This design was run with modified .lib files in place of the original ASAP7 PDK's. Gate delays, capacitances and power were changed (see the excerpt below), so these are not the results of the original ASAP7. The PDK's .lef, .gds and wire RC files are unchanged.

**src/rtl/sincos_cordic.sv**
```systemverilog
// sincos_cordic: iterative CORDIC sine/cosine generator.
//
// A signed Q(FRAC_BITS) angle in radians is accepted through a valid/ready
// handshake. It is brought into [-pi, pi] and folded into [-pi/2, pi/2], with
// cos negated for the folded half-planes. It is then rotated one
// micro-rotation per cycle. The result is held until the consumer takes it.
//
// Optional feature macro: SINCOS_RANGE_REDUCE_EN
//   defined   : a REDUCE state removes 2*pi one step per cycle, so any signed
//               WIDTH-bit angle is accepted.
//   undefined : one conditional 2*pi wrap at accept time; the input range is
//               [-pi, 3*pi].
//
// Ports:
//   clk        clock
//   reset      synchronous active-high reset
//   in_valid   angle presented
//   in_ready   block idle, can accept an angle
//   angle      signed radians, Q(FRAC_BITS)
//   out_valid  sin/cos valid, held until out_ready
//   out_ready  consumer accepts the result
//   sin, cos   signed results, Q(FRAC_BITS), saturated to +/-1.0
//   busy       an operation is in flight (state != IDLE)

module sincos_cordic #(
    parameter int WIDTH     = 27,
    parameter int FRAC_BITS = 8,
    parameter int ITERS     = 12,   // legal range 4..WIDTH-2
    parameter int GUARD     = 2
) (
    input  logic                    clk,
    input  logic                    reset,
    input  logic                    in_valid,
    output logic                    in_ready,
    input  logic signed [WIDTH-1:0] angle,
    output logic                    out_valid,
    input  logic                    out_ready,
    output logic signed [WIDTH-1:0] sin,
    output logic signed [WIDTH-1:0] cos,
    output logic                    busy
);

    localparam int  DW   = WIDTH + GUARD;
    localparam int  IW   = $clog2(ITERS);
    localparam real PI_R = 3.14159265358979323846;

    localparam int PI_I = $rtoi(PI_R * (2.0 ** FRAC_BITS) + 0.5);
    localparam logic signed [WIDTH-1:0] PI_Q      = WIDTH'(PI_I);
    localparam logic signed [WIDTH-1:0] TWO_PI_Q  = WIDTH'(2 * PI_I);
    localparam logic signed [WIDTH-1:0] HALF_PI_Q = WIDTH'(PI_I / 2);

    // Start x at 1/K so the rotation gain comes out as 1.0.
    localparam logic signed [DW-1:0] X_INIT =
        DW'($rtoi(0.6072529 * (2.0 ** (FRAC_BITS + GUARD)) + 0.5));
    localparam logic signed [DW-1:0] ONE_Q    = DW'(2 ** FRAC_BITS);
    localparam logic signed [DW-1:0] HALF_LSB = DW'((2 ** GUARD) / 2);
    localparam logic [IW-1:0]        LAST     = IW'(ITERS - 1);

    typedef enum logic [1:0] {IDLE, REDUCE, ROTATE, DONE} state_t;

    state_t                 state;
    logic [IW-1:0]          i;
    logic signed [DW-1:0]   x, y, z;
    logic signed [DW-1:0]   x_nxt, y_nxt, z_nxt;
    logic                   neg;
    logic signed [WIDTH-1:0] fold_src, fold_z;
    logic                   fold_neg;
`ifdef SINCOS_RANGE_REDUCE_EN
    logic signed [WIDTH-1:0] a;
`endif

    // atan(2^-i) in Q(FRAC_BITS+GUARD), built at elaboration.
    logic signed [DW-1:0] atan_tab [ITERS];
    for (genvar g = 0; g < ITERS; g++) begin : g_atan
        localparam real ATAN_R = $atan(2.0 ** (-g));
        assign atan_tab[g] = DW'($rtoi(ATAN_R * (2.0 ** (FRAC_BITS + GUARD)) + 0.5));
    end

    assign in_ready  = (state == IDLE);
    assign out_valid = (state == DONE);
    assign busy      = (state != IDLE);

    // Quadrant fold of an angle already in [-pi, pi]: the result lies in
    // [-pi/2, pi/2]. sin(pi - a) = sin(a) while cos changes sign.
    always_comb begin
`ifdef SINCOS_RANGE_REDUCE_EN
        fold_src = a;
`else
        fold_src = (angle > PI_Q) ? angle - TWO_PI_Q : angle;
`endif
        fold_z   = fold_src;
        fold_neg = 1'b0;
        if (fold_src > HALF_PI_Q) begin
            fold_z   = PI_Q - fold_src;
            fold_neg = 1'b1;
        end else if (fold_src < -HALF_PI_Q) begin
            fold_z   = -PI_Q - fold_src;
            fold_neg = 1'b1;
        end
    end

    // One micro-rotation, driven toward z = 0.
    always_comb begin
        if (!z[DW-1]) begin
            x_nxt = x - (y >>> i);
            y_nxt = y + (x >>> i);
            z_nxt = z - atan_tab[i];
        end else begin
            x_nxt = x + (y >>> i);
            y_nxt = y - (x >>> i);
            z_nxt = z + atan_tab[i];
        end
    end

    // Drop guard bits (round half up), optionally negate, clamp to +/-1.0.
    function automatic logic signed [WIDTH-1:0] out_round(
        input logic signed [DW-1:0] v,
        input logic                 negate
    );
        logic signed [DW-1:0] r;
        r = (v + HALF_LSB) >>> GUARD;
        if (negate) r = -r;
        if (r > ONE_Q)       r = ONE_Q;
        else if (r < -ONE_Q) r = -ONE_Q;
        return r[WIDTH-1:0];
    endfunction

    always_ff @(posedge clk) begin
        if (reset) begin
            state <= IDLE;
            i     <= '0;
            x     <= '0;
            y     <= '0;
            z     <= '0;
            neg   <= 1'b0;
            sin   <= '0;
            cos   <= '0;
`ifdef SINCOS_RANGE_REDUCE_EN
            a     <= '0;
`endif
        end else begin
            case (state)
                IDLE: begin
                    if (in_valid) begin
`ifdef SINCOS_RANGE_REDUCE_EN
                        a     <= angle;
                        state <= REDUCE;
`else
                        x     <= X_INIT;
                        y     <= '0;
                        z     <= DW'(fold_z) <<< GUARD;
                        neg   <= fold_neg;
                        i     <= '0;
                        state <= ROTATE;
`endif
                    end
                end
                REDUCE: begin
`ifdef SINCOS_RANGE_REDUCE_EN
                    // One 2*pi correction per cycle; fold once in range.
                    if (a > PI_Q) begin
                        a <= a - TWO_PI_Q;
                    end else if (a < -PI_Q) begin
                        a <= a + TWO_PI_Q;
                    end else begin
                        x     <= X_INIT;
                        y     <= '0;
                        z     <= DW'(fold_z) <<< GUARD;
                        neg   <= fold_neg;
                        i     <= '0;
                        state <= ROTATE;
                    end
`else
                    state <= IDLE;
`endif
                end
                ROTATE: begin
                    x <= x_nxt;
                    y <= y_nxt;
                    z <= z_nxt;
                    if (i == LAST) begin
                        // Outputs come from the final rotation's results.
                        sin   <= out_round(y_nxt, 1'b0);
                        cos   <= out_round(x_nxt, neg);
                        i     <= '0;
                        state <= DONE;
                    end else begin
                        i <= i + 1'b1;
                    end
                end
                DONE: begin
                    if (out_ready) state <= IDLE;
                end
                default: state <= IDLE;
            endcase
        end
    end

endmodule

```
**config.mk**
```make
export PLATFORM = asap7
export DESIGN_NAME = sincos_cordic
export DESIGN_NICKNAME = d
export VERILOG_FILES = /design/src/rtl/sincos_cordic.sv
export SDC_FILE = /design/constraint.sdc
export NUM_CORES = 1
export LEC_CHECK = 0
export BUFFER_PORTS_ARGS = -buffer_cell BUFx2_ASAP7_75t_R
export CELL_PAD_IN_SITES_DETAIL_PLACEMENT = 1
export CELL_PAD_IN_SITES_GLOBAL_PLACEMENT = 2
export CORE_MARGIN = 1
export CORE_UTILIZATION = 41
export CORNER = TC
export CTS_CLUSTER_DIAMETER = 20
export DETAILED_ROUTE_END_ITERATION = 6
export PLACE_DENSITY = 0.83
export SETUP_SLACK_MARGIN = 20.0
export SLEW_MARGIN = 10
export SYNTH_ARGS = -nofsm -noshare
export SYNTH_HDL_FRONTEND = slang
export SYNTH_SLANG_ARGS = --single-unit
export TC_NLDM_LIB_FILES = /design/modified/asap7sc7p5t_AO_RVT_TT_nldm_211120.lib /design/modified/asap7sc7p5t_INVBUF_RVT_TT_nldm_220122.lib /design/modified/asap7sc7p5t_OA_RVT_TT_nldm_211120.lib /design/modified/asap7sc7p5t_SIMPLE_RVT_TT_nldm_211120.lib /design/modified/asap7sc7p5t_SEQ_RVT_TT_nldm_220123.lib
```
**constraint.sdc**
```tcl
# times in ps, capacitances in fF
create_clock -name clk -period 1570 [get_ports clk]
set_clock_uncertainty 5 [all_clocks]
set_input_delay 314 -clock clk [delete_from_list [all_inputs] [get_ports clk]]
set_output_delay 314 -clock clk [all_outputs]
set_load 0.5 [all_outputs]
```
**asap7_excerpts/config.mk**
```make
# Excerpt of asap7/config.mk
# A value set with ?= is a default, which the design's own settings replace.
export DONT_USE_CELLS          = *x1p*_ASAP7* *xp*_ASAP7*
export DONT_USE_CELLS          += SDF* ICG*
export PLACE_DENSITY ?= 0.60
export MIN_ROUTING_LAYER       ?= M2
export MIN_CLK_ROUTING_LAYER   ?= M4
export MAX_ROUTING_LAYER       ?= M7
```
**asap7_excerpts/tech.lef**
```lef
# Excerpt of asap7/lef/asap7_tech_1x_201209.lef
LAYER M2
  TYPE ROUTING ;
  DIRECTION HORIZONTAL ;
  WIDTH 0.018 ;
  PITCH 0.045 0.036 ;
END M2
LAYER M3
  TYPE ROUTING ;
  DIRECTION VERTICAL ;
  PITCH 0.036 ;
  WIDTH 0.018 ;
END M3
LAYER M4
  TYPE ROUTING ;
  DIRECTION HORIZONTAL ;
  PITCH 0.048 ;
  WIDTH 0.024 ;
END M4
LAYER M5
  TYPE ROUTING ;
  DIRECTION VERTICAL ;
  PITCH 0.048 ;
  WIDTH 0.024 ;
END M5
LAYER M6
  TYPE ROUTING ;
  DIRECTION HORIZONTAL ;
  PITCH 0.064 ;
  WIDTH 0.032 ;
END M6
LAYER M7
  TYPE ROUTING ;
  DIRECTION VERTICAL ;
  PITCH 0.064 ;
  WIDTH 0.032 ;
  TYPE ROUTING ;
  DIRECTION VERTICAL ;
END M7
# Excerpt of asap7/lef/asap7sc7p5t_28_R_1x_220121a.lef
SITE asap7sc7p5t
  CLASS CORE ;
  SIZE 0.054 BY 0.270 ;
END asap7sc7p5t
```
**asap7_excerpts/setRC.tcl**
```tcl
# Excerpt of asap7/setRC.tcl
# Resistance in kohm and capacitance in fF, per um of wire. Final timing uses extracted values instead.
set_layer_rc -layer M2 -resistance 4.62311E-02 -capacitance 1.84542E-01
set_layer_rc -layer M3 -resistance 3.63251E-02 -capacitance 1.53955E-01
set_layer_rc -layer M4 -resistance 2.03083E-02 -capacitance 1.89434E-01
set_layer_rc -layer M5 -resistance 1.93005E-02 -capacitance 1.71593E-01
set_layer_rc -layer M6 -resistance 1.18619E-02 -capacitance 1.76146E-01
set_layer_rc -layer M7 -resistance 1.25311E-02 -capacitance 1.47030E-01
set_wire_rc -signal -resistance 3.23151E-02 -capacitance 1.73323E-01
set_wire_rc -clock -resistance 5.13971E-02 -capacitance 1.44549E-01
```
**asap7_excerpts/modified/cells.lib**
```liberty
/* modified .lib: these are not the original PDK's values */
/* Excerpt of the modified library that the flow read. It holds, for a selection of cell families,
   the type with the most instances after synthesis of the first run. It also covers part of the
   worst setup path after synthesis of the first run. Delay tables are given for some arcs of that
   path, cut to the rows and columns near its slews and loads. Where several tables fit an arc's
   edges, the slowest sets its delay; tables that set no delay on this path are left out. Further
   tables are examples, with their first few index points only. Units and nominal conditions, the
   same in each file, are given once. Everything else is left out. */
/* /design/modified/asap7sc7p5t_AO_RVT_TT_nldm_211120.lib (modified) */
library (asap7sc7p5t_AO_RVT_TT_nldm_211120) {
  delay_model : table_lookup;
  capacitive_load_unit (1,ff);
  leakage_power_unit : "1pW";
  time_unit : "1ps";
  voltage_unit : "1V";
  input_threshold_pct_fall : 50;
  input_threshold_pct_rise : 50;
  nom_voltage : 0.7;
  output_threshold_pct_fall : 50;
  output_threshold_pct_rise : 50;
  slew_lower_threshold_pct_fall : 10;
  slew_lower_threshold_pct_rise : 10;
  slew_upper_threshold_pct_fall : 90;
  slew_upper_threshold_pct_rise : 90;
  lu_table_template (delay_template_7x7_x1) {
    variable_1 : input_net_transition;
    variable_2 : total_output_net_capacitance;
  }
  cell (AO21x1_ASAP7_75t_R) {
    area : 0.08748;
    leakage_power () {
      value : 81.2931;
    }
    pin (Y) {
      direction : output;
      function : "(A1 * A2) + (B)";
    }
    pin (A1) {
      direction : input;
      capacitance : 0.650549;
    }
    pin (A2) {
      direction : input;
      capacitance : 0.666923;
    }
    pin (B) {
      direction : input;
      capacitance : 0.667762;
    }
  }
  cell (AO22x1_ASAP7_75t_R) {
    area : 0.13122;
    pin (Y) {
      direction : output;
      function : "(A1 * A2) + (B1 * B2)";
      timing () {
        related_pin : "B1";
        timing_sense : positive_unate;
        timing_type : combinational;
        when : "(!A1 * A2 * B2)";
        cell_fall (delay_template_7x7_x1) {
          index_1 ("10, 20");
          index_2 ("0.72, 1.44, 2.88, 5.76");
          values ( \
            "31.3588, 35.3293, 42.0296, 53.9604", \
            "35.3422, 39.3162, 45.9679, 57.9104" \
          );
        }
      }
    }
    pin (A1) {
      direction : input;
      capacitance : 0.436745;
    }
    pin (A2) {
      direction : input;
      capacitance : 0.478034;
    }
    pin (B1) {
      direction : input;
      capacitance : 0.46441;
    }
    pin (B2) {
      direction : input;
      capacitance : 0.495427;
    }
  }
  cell (AOI21x1_ASAP7_75t_R) {
    area : 0.11664;
    pin (Y) {
      direction : output;
      function : "(!A1 * !B) + (!A2 * !B)";
      timing () {
        related_pin : "A2";
        timing_sense : negative_unate;
        timing_type : combinational;
        cell_rise (delay_template_7x7_x1) {
          index_1 ("10, 20");
          index_2 ("0.36, 0.72");
          values ( \
            "12.246, 13.9496", \
            "14.9629, 16.9396" \
          );
        }
      }
    }
    pin (A1) {
      direction : input;
      capacitance : 1.30165;
    }
    pin (A2) {
      direction : input;
      capacitance : 1.12705;
    }
    pin (B) {
      direction : input;
      capacitance : 1.32721;
    }
  }
}
/* /design/modified/asap7sc7p5t_INVBUF_RVT_TT_nldm_220122.lib (modified) */
library (asap7sc7p5t_INVBUF_RVT_TT_nldm_211120) {
  lu_table_template (delay_template_7x7_x1) {
    variable_1 : input_net_transition;
    variable_2 : total_output_net_capacitance;
  }
  cell (BUFx2_ASAP7_75t_R) {
    area : 0.0729;
    leakage_power () {
      value : 90.0412;
    }
    pin (Y) {
      direction : output;
      function : "A";
      timing () {
        related_pin : "A";
        timing_sense : positive_unate;
        timing_type : combinational;
        cell_fall (delay_template_7x7_x1) {
          index_1 ("5, 10, 20, 40, 80");
          index_2 ("2.88, 5.76, 11.52");
          values ( \
            "15.9231, 19.8176, 26.9794", \
            "17.1863, 21.0812, 28.2434", \
            "19.8461, 23.6915, 30.9292", \
            "24.732, 28.6422, 35.8333", \
            "31.4831, 35.5946, 42.8633" \
          );
        }
      }
    }
    pin (A) {
      direction : input;
      capacitance : 0.571679;
    }
  }
  cell (INVx1_ASAP7_75t_R) {
    area : 0.04374;
    leakage_power () {
      value : 69.576;
    }
    pin (Y) {
      direction : output;
      function : "!A";
      timing () {
        related_pin : "A";
        timing_sense : negative_unate;
        timing_type : combinational;
        cell_rise (delay_template_7x7_x1) {
          index_1 ("5, 10, 20");
          index_2 ("0.72, 1.44");
          values ( \
            "7.25251, 10.3333", \
            "9.13433, 12.1967", \
            "12.1729, 16.032" \
          );
        }
      }
    }
    pin (A) {
      direction : input;
      capacitance : 0.564134;
    }
  }
}
/* /design/modified/asap7sc7p5t_OA_RVT_TT_nldm_211120.lib (modified) */
library (asap7sc7p5t_OA_RVT_TT_nldm_211120) {
  lu_table_template (delay_template_7x7_x1) {
    variable_1 : input_net_transition;
    variable_2 : total_output_net_capacitance;
  }
  cell (OA21x2_ASAP7_75t_R) {
    area : 0.10206;
    leakage_power () {
      value : 126.254;
    }
    pin (Y) {
      direction : output;
      function : "(A1 * B) + (A2 * B)";
      timing () {
        related_pin : "A1";
        timing_sense : positive_unate;
        timing_type : combinational;
        cell_rise (delay_template_7x7_x1) {
          index_1 ("5, 10, 20");
          index_2 ("1.44, 2.88");
          values ( \
            "19.9832, 23.4771", \
            "21.424, 24.9156", \
            "24.5602, 27.9987" \
          );
        }
      }
    }
    pin (A1) {
      direction : input;
      capacitance : 0.549137;
    }
    pin (A2) {
      direction : input;
      capacitance : 0.579042;
    }
    pin (B) {
      direction : input;
      capacitance : 0.566927;
    }
  }
}
/* /design/modified/asap7sc7p5t_SIMPLE_RVT_TT_nldm_211120.lib (modified) */
library (asap7sc7p5t_SIMPLE_RVT_TT_nldm_211120) {
  lu_table_template (delay_template_7x7_x1) {
    variable_1 : input_net_transition;
    variable_2 : total_output_net_capacitance;
  }
  power_lut_template (power_template_7x7_x1) {
    variable_1 : input_transition_time;
    variable_2 : total_output_net_capacitance;
  }
  cell (AND2x2_ASAP7_75t_R) {
    area : 0.08748;
    leakage_power () {
      value : 101.854;
    }
    pin (Y) {
      direction : output;
      function : "(A * B)";
      timing () {
        related_pin : "A";
        timing_sense : positive_unate;
        timing_type : combinational;
        cell_rise (delay_template_7x7_x1) {
          index_1 ("5, 10");
          index_2 ("1.44, 2.88, 5.76");
          values ( \
            "16.0897, 19.0566, 24.2114", \
            "17.0927, 20.0506, 25.2252" \
          );
        }
      }
      internal_power () {
        related_pin : "B";
        rise_power (power_template_7x7_x1) {
          index_1 ("5, 10, 20");
          index_2 ("1.44, 2.88, 5.76");
          values ( \
            "0.164591, 0.172043, 0.179673", \
            "0.161412, 0.168782, 0.176587", \
            "0.155686, 0.159963, 0.166769" \
          );
        }
      }
    }
    pin (A) {
      direction : input;
      capacitance : 0.594491;
    }
    pin (B) {
      direction : input;
      capacitance : 0.647376;
    }
  }
  cell (MAJx2_ASAP7_75t_R) {
    area : 0.13122;
    leakage_power () {
      value : 133.716;
    }
    pin (Y) {
      direction : output;
      function : "(A * B) + (A * C) + (B * C)";
      timing () {
        related_pin : "B";
        timing_sense : positive_unate;
        timing_type : combinational;
        when : "(A * !C)";
        cell_fall (delay_template_7x7_x1) {
          index_1 ("10, 20");
          index_2 ("1.44, 2.88");
          values ( \
            "36.9322, 41.2816", \
            "40.4513, 44.8226" \
          );
        }
      }
    }
    pin (A) {
      direction : input;
      capacitance : 0.507975;
    }
    pin (B) {
      direction : input;
      capacitance : 0.958553;
    }
    pin (C) {
      direction : input;
      capacitance : 0.815159;
    }
  }
  cell (NAND2x1_ASAP7_75t_R) {
    area : 0.08748;
    leakage_power () {
      value : 115.869;
    }
    pin (Y) {
      direction : output;
      function : "(!A) + (!B)";
      timing () {
        related_pin : "A";
        timing_sense : negative_unate;
        timing_type : combinational;
        cell_rise (delay_template_7x7_x1) {
          index_1 ("5, 10, 20");
          index_2 ("0.72, 1.44");
          values ( \
            "8.40545, 10.8065", \
            "9.79493, 12.2747", \
            "12.7581, 15.1911" \
          );
        }
      }
    }
    pin (A) {
      direction : input;
      capacitance : 0.792146;
    }
    pin (B) {
      direction : input;
      capacitance : 0.792265;
    }
  }
  cell (NOR2x1_ASAP7_75t_R) {
    area : 0.08748;
    leakage_power () {
      value : 85.3453;
    }
    pin (Y) {
      direction : output;
      function : "(!A * !B)";
      timing () {
        related_pin : "A";
        timing_sense : negative_unate;
        timing_type : combinational;
        cell_rise (delay_template_7x7_x1) {
          index_1 ("5, 10, 20");
          index_2 ("0.72, 1.44");
          values ( \
            "7.78677, 10.1407", \
            "9.04829, 11.4208", \
            "11.0512, 13.6912" \
          );
        }
      }
    }
    pin (A) {
      direction : input;
      capacitance : 0.961306;
    }
    pin (B) {
      direction : input;
      capacitance : 0.976493;
    }
  }
  cell (OR3x1_ASAP7_75t_R) {
    area : 0.08748;
    leakage_power () {
      value : 62.2355;
    }
    pin (Y) {
      direction : output;
      function : "(A) + (B) + (C)";
    }
    pin (A) {
      direction : input;
      capacitance : 0.514613;
    }
    pin (B) {
      direction : input;
      capacitance : 0.481164;
    }
    pin (C) {
      direction : input;
      capacitance : 0.481413;
    }
  }
  cell (OR4x1_ASAP7_75t_R) {
    area : 0.10206;
    pin (Y) {
      direction : output;
      function : "(A) + (B) + (C) + (D)";
      timing () {
        related_pin : "D";
        timing_sense : positive_unate;
        timing_type : combinational;
        cell_fall (delay_template_7x7_x1) {
          index_1 ("5, 10, 20, 40");
          index_2 ("0.72, 1.44, 2.88");
          values ( \
            "48.0429, 53.3757, 62.0202", \
            "49.3668, 54.6831, 63.3263", \
            "51.8092, 57.1528, 65.7951", \
            "56.2792, 61.6072, 70.2058" \
          );
        }
      }
    }
    pin (A) {
      direction : input;
      capacitance : 0.518672;
    }
    pin (B) {
      direction : input;
      capacitance : 0.480114;
    }
    pin (C) {
      direction : input;
      capacitance : 0.476566;
    }
    pin (D) {
      direction : input;
      capacitance : 0.493492;
    }
  }
  cell (XNOR2x2_ASAP7_75t_R) {
    area : 0.16038;
    leakage_power () {
      value : 153.749;
    }
    pin (Y) {
      direction : output;
      function : "(A * B) + (!A * !B)";
      timing () {
        related_pin : "A";
        timing_sense : positive_unate;
        timing_type : combinational;
        when : "B";
        cell_fall (delay_template_7x7_x1) {
          index_1 ("10, 20");
          index_2 ("1.44, 2.88");
          values ( \
            "27.3651, 30.8853", \
            "29.8115, 33.3642" \
          );
        }
      }
      internal_power () {
        related_pin : "B";
        when : "!A";
        rise_power (power_template_7x7_x1) {
          index_1 ("5, 10, 20");
          index_2 ("1.44, 2.88");
          values ( \
            "0.470103, 0.477628", \
            "0.466303, 0.473515", \
            "0.460706, 0.467918" \
          );
        }
      }
    }
    pin (A) {
      direction : input;
      capacitance : 1.05047;
    }
    pin (B) {
      direction : input;
      capacitance : 1.01558;
    }
  }
}
/* /design/modified/asap7sc7p5t_SEQ_RVT_TT_nldm_220123.lib (modified) */
library (asap7sc7p5t_SEQ_RVT_TT_nldm_220123) {
  lu_table_template (delay_template_7x7) {
    variable_1 : input_net_transition;
    variable_2 : total_output_net_capacitance;
  }
  power_lut_template (passive_power_template_7x1) {
    variable_1 : input_transition_time;
  }
  cell (DFFHQNx1_ASAP7_75t_R) {
    area : 0.2916;
    leakage_power () {
      value : 142.437;
    }
    pin (QN) {
      direction : output;
      function : "IQN";
      timing () {
        related_pin : "CLK";
        timing_sense : non_unate;
        timing_type : rising_edge;
        cell_fall (delay_template_7x7) {
          index_1 ("5, 10, 20");
          index_2 ("2.88, 5.76, 11.52");
          values ( \
            "71.9128, 87.0729, 112.243", \
            "74.0334, 89.194, 114.358", \
            "78.0242, 93.1886, 118.362" \
          );
        }
      }
    }
    pin (CLK) {
      direction : input;
      capacitance : 0.59342;
      internal_power () {
        when : "(!D * !QN)";
        fall_power (passive_power_template_7x1) {
          index_1 ("5, 10");
          values ( \
            "0.70582, 0.701598" \
          );
        }
      }
    }
    pin (D) {
      direction : input;
      capacitance : 0.698528;
    }
    ff (IQN,IQNN) {
      clocked_on : "CLK";
      next_state : "!D";
    }
  }
}
```
# results with the modified .lib
# The excerpt's cells in the synthesized netlist of the first run
synth_cells_by_type:
  columns: ["cell", "n", "total_area_um2"]
  rows:
  - ["XNOR2x2", 212, 34.001]
  - ["BUFx2", 211, 15.382]
  - ["AND2x2", 195, 17.059]
  - ["NAND2x1", 182, 15.921]
  - ["AO21x1", 170, 14.872]
  - ["OR3x1", 156, 13.647]
  - ["INVx1", 155, 6.780]
  - ["OA21x2", 139, 14.186]
  - ["DFFHQNx1", 114, 33.242]
  - ["AOI21x1", 88, 10.264]
  - ["NOR2x1", 76, 6.648]
  - ["OR4x1", 75, 7.654]
  - ["AO22x1", 43, 5.642]
  - ["MAJx2", 42, 5.511]
  - ["other types (36)", 917, 117.107]
  - ["all cells", 2775, 317.917]

# Worst setup path after synthesis of the first run, arc by arc
# OpenSTA, ideal clock, no wires.
synth_path_start:
  kind: "register to register"
  launch_clk_at_ps: 0.0
synth_path_arcs:
  columns: ["cell", "pins", "edge_in_out", "in_slew_ps", "fanout", "load_fF", "arc_delay_ps", "t_out_ps"]
  rows:
  - ["DFFHQNx1", "CLK to QN", "rise to fall", 0.0, 6, 4.39, 77.7, 77.7]
  - ["BUFx2", "A to Y", "fall to fall", 54.3, 10, 6.05, 31.5, 109.2]
  - ["BUFx2", "A to Y", "fall to fall", 19.0, 10, 6.90, 24.9, 134.1]
  - ["BUFx2", "A to Y", "fall to fall", 20.3, 10, 7.15, 25.5, 159.6]
  - ["BUFx2", "A to Y", "fall to fall", 20.9, 10, 6.24, 24.5, 184.1]
  - ["BUFx2", "A to Y", "fall to fall", 18.8, 10, 6.97, 24.9, 209.0]
  - ["BUFx2", "A to Y", "fall to fall", 20.5, 10, 8.35, 27.1, 236.1]
  - ["BUFx2", "A to Y", "fall to fall", 23.8, 10, 6.99, 26.2, 262.2]
  - ["BUFx2", "A to Y", "fall to fall", 20.6, 10, 7.48, 26.0, 288.2]
  - ["BUFx2", "A to Y", "fall to fall", 21.7, 10, 5.75, 24.1, 312.3]
  - ["BUFx2", "A to Y", "fall to fall", 17.6, 10, 7.77, 25.6, 337.9]
  - ["OR3x1", "A to Y", "fall to fall", 22.4, 1, 0.65, 39.2, 377.1]
  - ["[11 not listed]", null, null, null, null, null, null, null]
  - ["MAJx2", "B to Y", "fall to fall", 18.2, 2, 1.31, 39.4, 766.6]
  - ["MAJx2", "C to Y", "fall to fall", 15.4, 3, 2.18, 39.5, 806.1]
  - ["OR4x1", "D to Y", "fall to fall", 18.2, 1, 0.46, 49.4, 855.5]
  - ["AO22x1", "B1 to Y", "fall to fall", 15.9, 3, 2.18, 41.2, 896.7]
  - ["OR4x1", "D to Y", "fall to fall", 24.9, 1, 0.46, 51.0, 947.6]
  - ["AO22x1", "B1 to Y", "fall to fall", 16.0, 3, 2.18, 41.2, 988.8]
  - ["OR4x1", "D to Y", "fall to fall", 24.9, 1, 0.46, 51.0, 1039.7]
  - ["AO22x1", "B1 to Y", "fall to fall", 16.0, 3, 2.18, 41.2, 1080.9]
  - ["OR4x1", "D to Y", "fall to fall", 24.9, 1, 0.46, 51.0, 1131.9]
  - ["AO22x1", "B1 to Y", "fall to fall", 17.0, 1, 1.05, 36.0, 1167.9]
  - ["XNOR2x2", "A to Y", "fall to fall", 16.2, 1, 1.13, 28.1, 1196.0]
  - ["AOI21x1", "A2 to Y", "fall to rise", 10.6, 1, 0.70, 14.0, 1210.0]
synth_capture:
  t_arrival_ps: 1210.0
  t_required_ps: 1538.6
  setup_slack_ps: 328.6

# results with the modified .lib
==> results.yml, run 1 <==
status:
  outcome: "completed"
cts:
  clk_pin_slew_worst_paths_ps: 10
  postCtsSetupRepairBufs: 0
  ctsRootBufferMaster: "BUFx8"
  clkSinkCount: 114
  cts_made_buffers: 17
  cts_tree: "built"
  hold_buffers: 0
  clk_path_buf_depth: 2
  cts_resized: 0
  cts-htree-levels: 4
  worstSkewPairLatency_ps: 71
yosys:
  synth_nets: 2811
  syn-cell-area_sq_um: 317.9
  synthTopCellsByArea: "XNOR2x2 11%, DFFHQNx1 10%, AND2x2 5.4%"
  syn_inst: 2775
  syn_area_per_cell_sq_um: 0.1146
  ys_warn_count: 1
  yosysSeqAreaShare_pct: 10.46
  synthDistinctLibCells: 50
  synth-seq-cells: 114
  synth_top_area_cell: "XNOR2x2"
  synthArstFlopShare_pct: 0
  ys.flop_type: "DFFHQNx1"
  yosysTopAreaCellShare_pct: 10.69
floorplan:
  die_height_um: 29.85
  fp.dieW_um: 29.85
  initial_core_util_pct: 41.51
  die_area_sq_um: 890.8
  placementRows: 102
  num_io_pins: 88
  core_sq_um: 765.9
worst_setup_path:
  critPathMaxFanout: 53
  worst_path_max_delay_cell: "OR5x1"
  ff2ff_setup_slack_ps: 221
  cp.required_ps: 1610
  critPathLaunchType: "register"
  crit_path_max_incr_delay_ps: 113
  crit_path_end_kind: "register"
  critPathArrivalTime_ps: 1389
  path_class: "register to register"
  cpMostUsedCell: "OR5x1"
  path_cells: "BUFx3 > INVx3 > AND2x2 > AOI22x1 > AOI21x1 > OR4x1 > OR5x1 > OR5x1 > OR5x1 > NAND2x1 > XNOR2x2 > OR2x2 > NAND2x1 > AOI211x1 > AO21x1 > OR5x1 > NAND3x1 > FAx1 > OR2x2 > OR4x1 > OR4x1 > NAND3x1 > OA211x2 > AO21x1"
routing:
  routed_wl_um: 9436
  wl_per_cell_um: 3.203
  vias_per_cell: 9.181
  drtIter0Drc: 819
  antenna_left: 0
  vias: 27046
  drt-pass1-iter-count: 4
  drc_errors: 0
flow_run:
  drv_cap: 0
final_layout:
  final_util_pct: 42.40
  n_antenna_cell: 0
  final_net_count: 2713
  area_growth_pct: 2.137
  fill_cells: 5009
  stdcell_count: 2946
  drive_gt1_share_pct: 40.07
timing:
  finalSetupTns_ps: 0
  hold_viol: 0
  final.setup.worst_slack_ps: 221.4
  period_needed_ps: 1349
  finalMaxSlewViolations: 0
  relSlewSlack_pct: 23.92
  setup_viol: 0
  max_slew.worst_pin.slew_ps: 243.5
  fmax_mhz: 741.5
  rsz0062_at_grt: "false"
  finalCritPeriodShare_pct: 85.90
pwr:
  p_sw_uw: 875.0
  p_leak_nw: 205.2
  p_comb_share_pct: 80.7
  power_frac_seq_pct: 11.2
  ir_drop_mv: 1.671
  switching_share_pct: 49.77
  p_clk_share_pct: 8.0
  internal_power_uw: 882.8
  p_per_area_nw_per_um2: 5414
place:
  port_buffers: 87
  place_congestion: 0.6399
  post-place-cells: 2914
  post-dp-hpwl_um: 7310
  pre_cts_slack_ps: 250.0
grt:
  track_usage_pct: 12.36
  grt_remaining_overflow: 0
  grt_pass1_wl_um: 13960
  grt_max_degree: 76
  grt_pass1_vias: 24781
worst_hold_path:
  min_path_type: "register to register"
## Yosys cell counts (50+ instances only)
| master | n |
|---|---|
| DFFHQNx1 | 114 |
| NAND2x1 | 182 |
| OR2x2 | 73 |
| OAI21x1 | 50 |
| NOR2x1 | 76 |
| XOR2x2 | 59 |
| AND3x1 | 142 |
| OR3x1 | 156 |
| AND4x1 | 54 |
| OA211x2 | 128 |
| OR4x1 | 75 |
| INVx1 | 155 |
| OA21x2 | 139 |
| AO21x1 | 170 |
| AND2x2 | 195 |
| XNOR2x2 | 212 |
| AO221x1 | 52 |
| AOI21x1 | 88 |
| BUFx2 | 211 |
## critical path: cells and delay by family (launching register included)
kind                       cells  cell delay [ps]
buffers and inverters          2              127
and+or+nand+nor               14              770
adders and majority gates      1               92
DFF                            1               65
xor gates and xnor gates       1               39
AOI/OAI and AO/OA              6              196
## final cells by class
class                   instances  area (sq um)  share of cell area [%]
well taps                     256         7.465                   2.299
multi-input cells            2276         260.5                   80.24
inverters                     158         7.028                   2.164
flip-flops and latches        114         33.34                   10.27
clock inverters                 9         1.429                  0.4400
clock buffers                  23         6.488                   1.998
repair buffers                110         8.413                   2.591
## path summary, 6_finish.rpt
| kind | start | end | depth (start not counted) |
|---|---|---|---|
| max | i[2] | sin[7] | 24 |
| min | z[6] | z[6] | 2 |
| max reg2reg | i[2] | sin[7] | 24 |
| min reg2reg | z[6] | z[6] | 2 |
## registers in the layout, indices dropped and copies added, names as in the netlist
signal,flops
x,29
cos,10
sin,10
neg,1
z,29
y,29
i,4
state,2
## metal layers
layer	GRT usage (%)	up-vias	wire length (um)
M5	2.710	4	257
M6	0.02076	2	2
M3	27.00	1503	4921
M2	26.85	15322	3424
M1	-	9988	-
M7	0.03112	-	2
M4	2.991	227	827
## cell families after synthesis
family | Yosys count | share of synthesized area (%)
adders and majority gates | 47 | 2.055
and+or+nand+nor | 1084 | 32.60
AOI/OAI and AO/OA | 872 | 33.52
buffers and inverters | 385 | 7.590
xor gates and xnor gates | 273 | 13.78
DFF | 114 | 10.46
## metrics by stage
step | hold slack, ps | power, mW | cell area (sq um)
floorplan | 66.73 | 1.452 | 317.9
global placement | 70.35 | 1.588 | 316.8
detailed placement | 70.78 | 1.606 | 316.8
CTS | 72.68 | 1.751 | 324.7
global route | 74.93 | 1.817 | 324.7
finish | 71.78 | 1.758 | 324.7
## power groups by stage
stage / combinational, mW / clock [mW] / sequential, mW
floorplan: 1.28 / 0 / 0.171
global placement: 1.39 / 0 / 0.199
detailed placement: 1.41 / 0 / 0.199
CTS: 1.41 / 0.143 / 0.197
global route: 1.47 / 0.147 / 0.199
finish: 1.42 / 0.141 / 0.197
## placed cells by master (no fill, tap or decap), drive strengths merged, types with 31 or more instances in the layout
cell type and n:
OR3 156, MAJ 42, INV 165, AO21 180, OA211 128, AND3 144
AND4 54, AO32 46, AND2 196, OAI21 50, DFFHQN 114, NAND3 38
AO22 45, BUF 133, AOI211 32, OR5 39, NOR2 76, AO221 52
OA21 139, NAND2 184, OAI22 31, AOI21 88, OR4 75, XOR2 59
OR2 73, XNOR2 214
Power figures use the tool's default switching activity.
==> run 2: changes to the inputs <==
Settings changed: CORE_MARGIN 1 to 2.5, RECOVER_POWER set to 25.
# results with the modified .lib
==> run 2 against run 1 <==
- the run now ends with slew limit unresolved
- die area increased by 21%
- flip-flop and latch count unchanged
- critical endpoint unchanged
- sequential power hardly changed
- register-to-register slack worse by 90 ps
- non-clock buffer count unchanged
- largest cell class unchanged
- maximum frequency down 6.2%
- count of clock-buffer cells in the layout is 1 higher
- critical path depth did not move
- core utilization increased by 0.16 points
==> results.yml, run 2 (synthesis results as in run 1) <==
status:
  outcome: "complete, but fails checks"
  violations: "slew limit"
routing:
  routed_wl_um: 9628
  wl_m4_um: 837
  drc_errors: 0
  wl_per_cell_um: 3.268
  vias_per_cell: 9.251
  drt-pass1-iter-count: 6
  antenna_left: 0
  drt-m2-wl_um: 3552
  drtIter0Drc: 699
  vias: 27253
  wl_m3_um: 4931
final_layout:
  area_growth_pct: 2.334
  n_antenna_cell: 0
  reg_top3: "x (29), y (29), z (29)"
  multiInputGateArea_sq_um: 260.5
  layout_commonest_cell: "XNOR2x2"
  fill_cells: 4909
  drive_gt1_share_pct: 40.00
  final_net_count: 2713
  mostFrequentLayoutCells: "212 x XNOR2x2, 195 x AND2x2, 182 x NAND2x1"
  register_area_sq_um: 33.32
timing:
  setup_viol: 0
  finalSetupTns_ps: 0
  final.setup.worst_slack_ps: 131.9
  hold_viol: 0
  relSlewSlack_pct: -10.29
  finalCritPeriodShare_pct: 91.60
  period_needed_ps: 1438
  max_slew.worst_pin.slew_ps: 352.9
  rsz0062_at_grt: "false"
  fmax_mhz: 695.4
  finalMaxSlewViolations: 39
grt:
  grt_max_degree: 132
  grt_remaining_overflow: 0
  track_usage_pct: 10.33
  grt_pass1_vias: 24483
  grt_pass1_wl_um: 14120
cts:
  worstSkewPairLatency_ps: 66
  cts-htree-levels: 4
  postCtsSetupRepairBufs: 0
  cts_resized: 0
  clk_pin_slew_worst_paths_ps: 10
  clk_path_buf_depth: 2
  cts_made_buffers: 17
  ctsRootBufferMaster: "BUFx8"
  cts_tree: "built"
  hold_buffers: 0
  clkSinkCount: 114
place:
  place_congestion: 0.6281
  post-dp-hpwl_um: 7515
  pre_cts_slack_ps: 235.2
  port_buffers: 87
worst_setup_path:
  critPathArrivalTime_ps: 1478
  path_cells: "BUFx10 > NAND2x1 > OA211x2 > OR3x1 > OA211x2 > AO21x1 > OR5x1 > OR5x1 > OR5x1 > NAND2x1 > XNOR2x2 > OR2x2 > NAND2x1 > AOI211x1 > AO21x1 > OR5x1 > NAND3x1 > FAx1 > OR2x2 > OR4x1 > OR4x1 > NAND3x1 > OA211x2 > AO21x1"
  worst_path_max_delay_cell: "DFFHQNx1"
  critPathMaxFanout: 126
  ff2ff_setup_slack_ps: 132
  crit_path_end_kind: "register"
  cp.required_ps: 1610
  path_class: "register to register"
  critPathLaunchType: "register"
  cpMostUsedCell: "OR5x1"
  crit_path_max_incr_delay_ps: 164
pwr:
  p_per_area_nw_per_um2: 5452
  ir_drop_mv: 1.772
  p_leak_nw: 205.7
floorplan:
  initial_core_util_pct: 41.59
  fp.dieW_um: 32.85
  num_io_pins: 88
  placementRows: 102
  die_area_sq_um: 1079
  core_sq_um: 764.4
  die_height_um: 32.85
flow_run:
  drv_cap: 0
worst_hold_path:
  min_path_type: "register to register"
[run 2: final cells by class]
cell class                 count  area share (%)
timing repair buffer         110           2.631
clock buffer                  24           2.147
inverter                     158           2.156
clock inverter                 8          0.4481
sequential                   114           10.24
multi-input combinational   2276           80.08
tap                          256           2.295
[run 2: path summary, 6_finish.rpt]
check | startpoint | endpoint | cells after the start
max | i[1] | sin[7] | 24
min | z[6] | z[6] | 2
max reg2reg | i[1] | sin[7] | 24
min reg2reg | z[6] | z[6] | 2
[run 2: layer usage]
metal	share of wire [%]	vias to the layer above	GRT usage [%]
M7	0	-	0
M6	0.021	0	0
M5	3.2	2	2.317
M4	8.7	214	2.530
M3	51	1584	22.34
M2	37	15464	22.46
M1	-	9989	-
[run 2: report_power, final]
part	switching, mW	internal [mW]	total (mW)
clock	0.0582	0.0883	0.146
combinational	0.781	0.649	1.43
sequential	0.0464	0.151	0.197
total	0.885	0.888	1.77
[run 2: metrics by stage]
step	total power, mW	utilization (%)	instance area (sq um)	hold WS, ps	cells
finish	1.774	42.56	325.3	72.19	2946
global route	1.829	42.56	325.3	75.71	2946
CTS	1.765	42.57	325.4	73.10	2946
detailed placement	1.614	41.47	317.0	72.82	2914
global placement	1.598	41.47	317.0	72.68	2914
floorplan	1.452	-	317.9	66.73	2775
[run 2: critical path, delay by kind of cell (launching register included)]
kind	cells	cell delay (ps)
and+or+nand+nor	14	712
AOI/OAI and AO/OA	7	274
DFF	1	164
adders and majority gates	1	95
buffers and inverters	1	55
xor gates and xnor gates	1	40
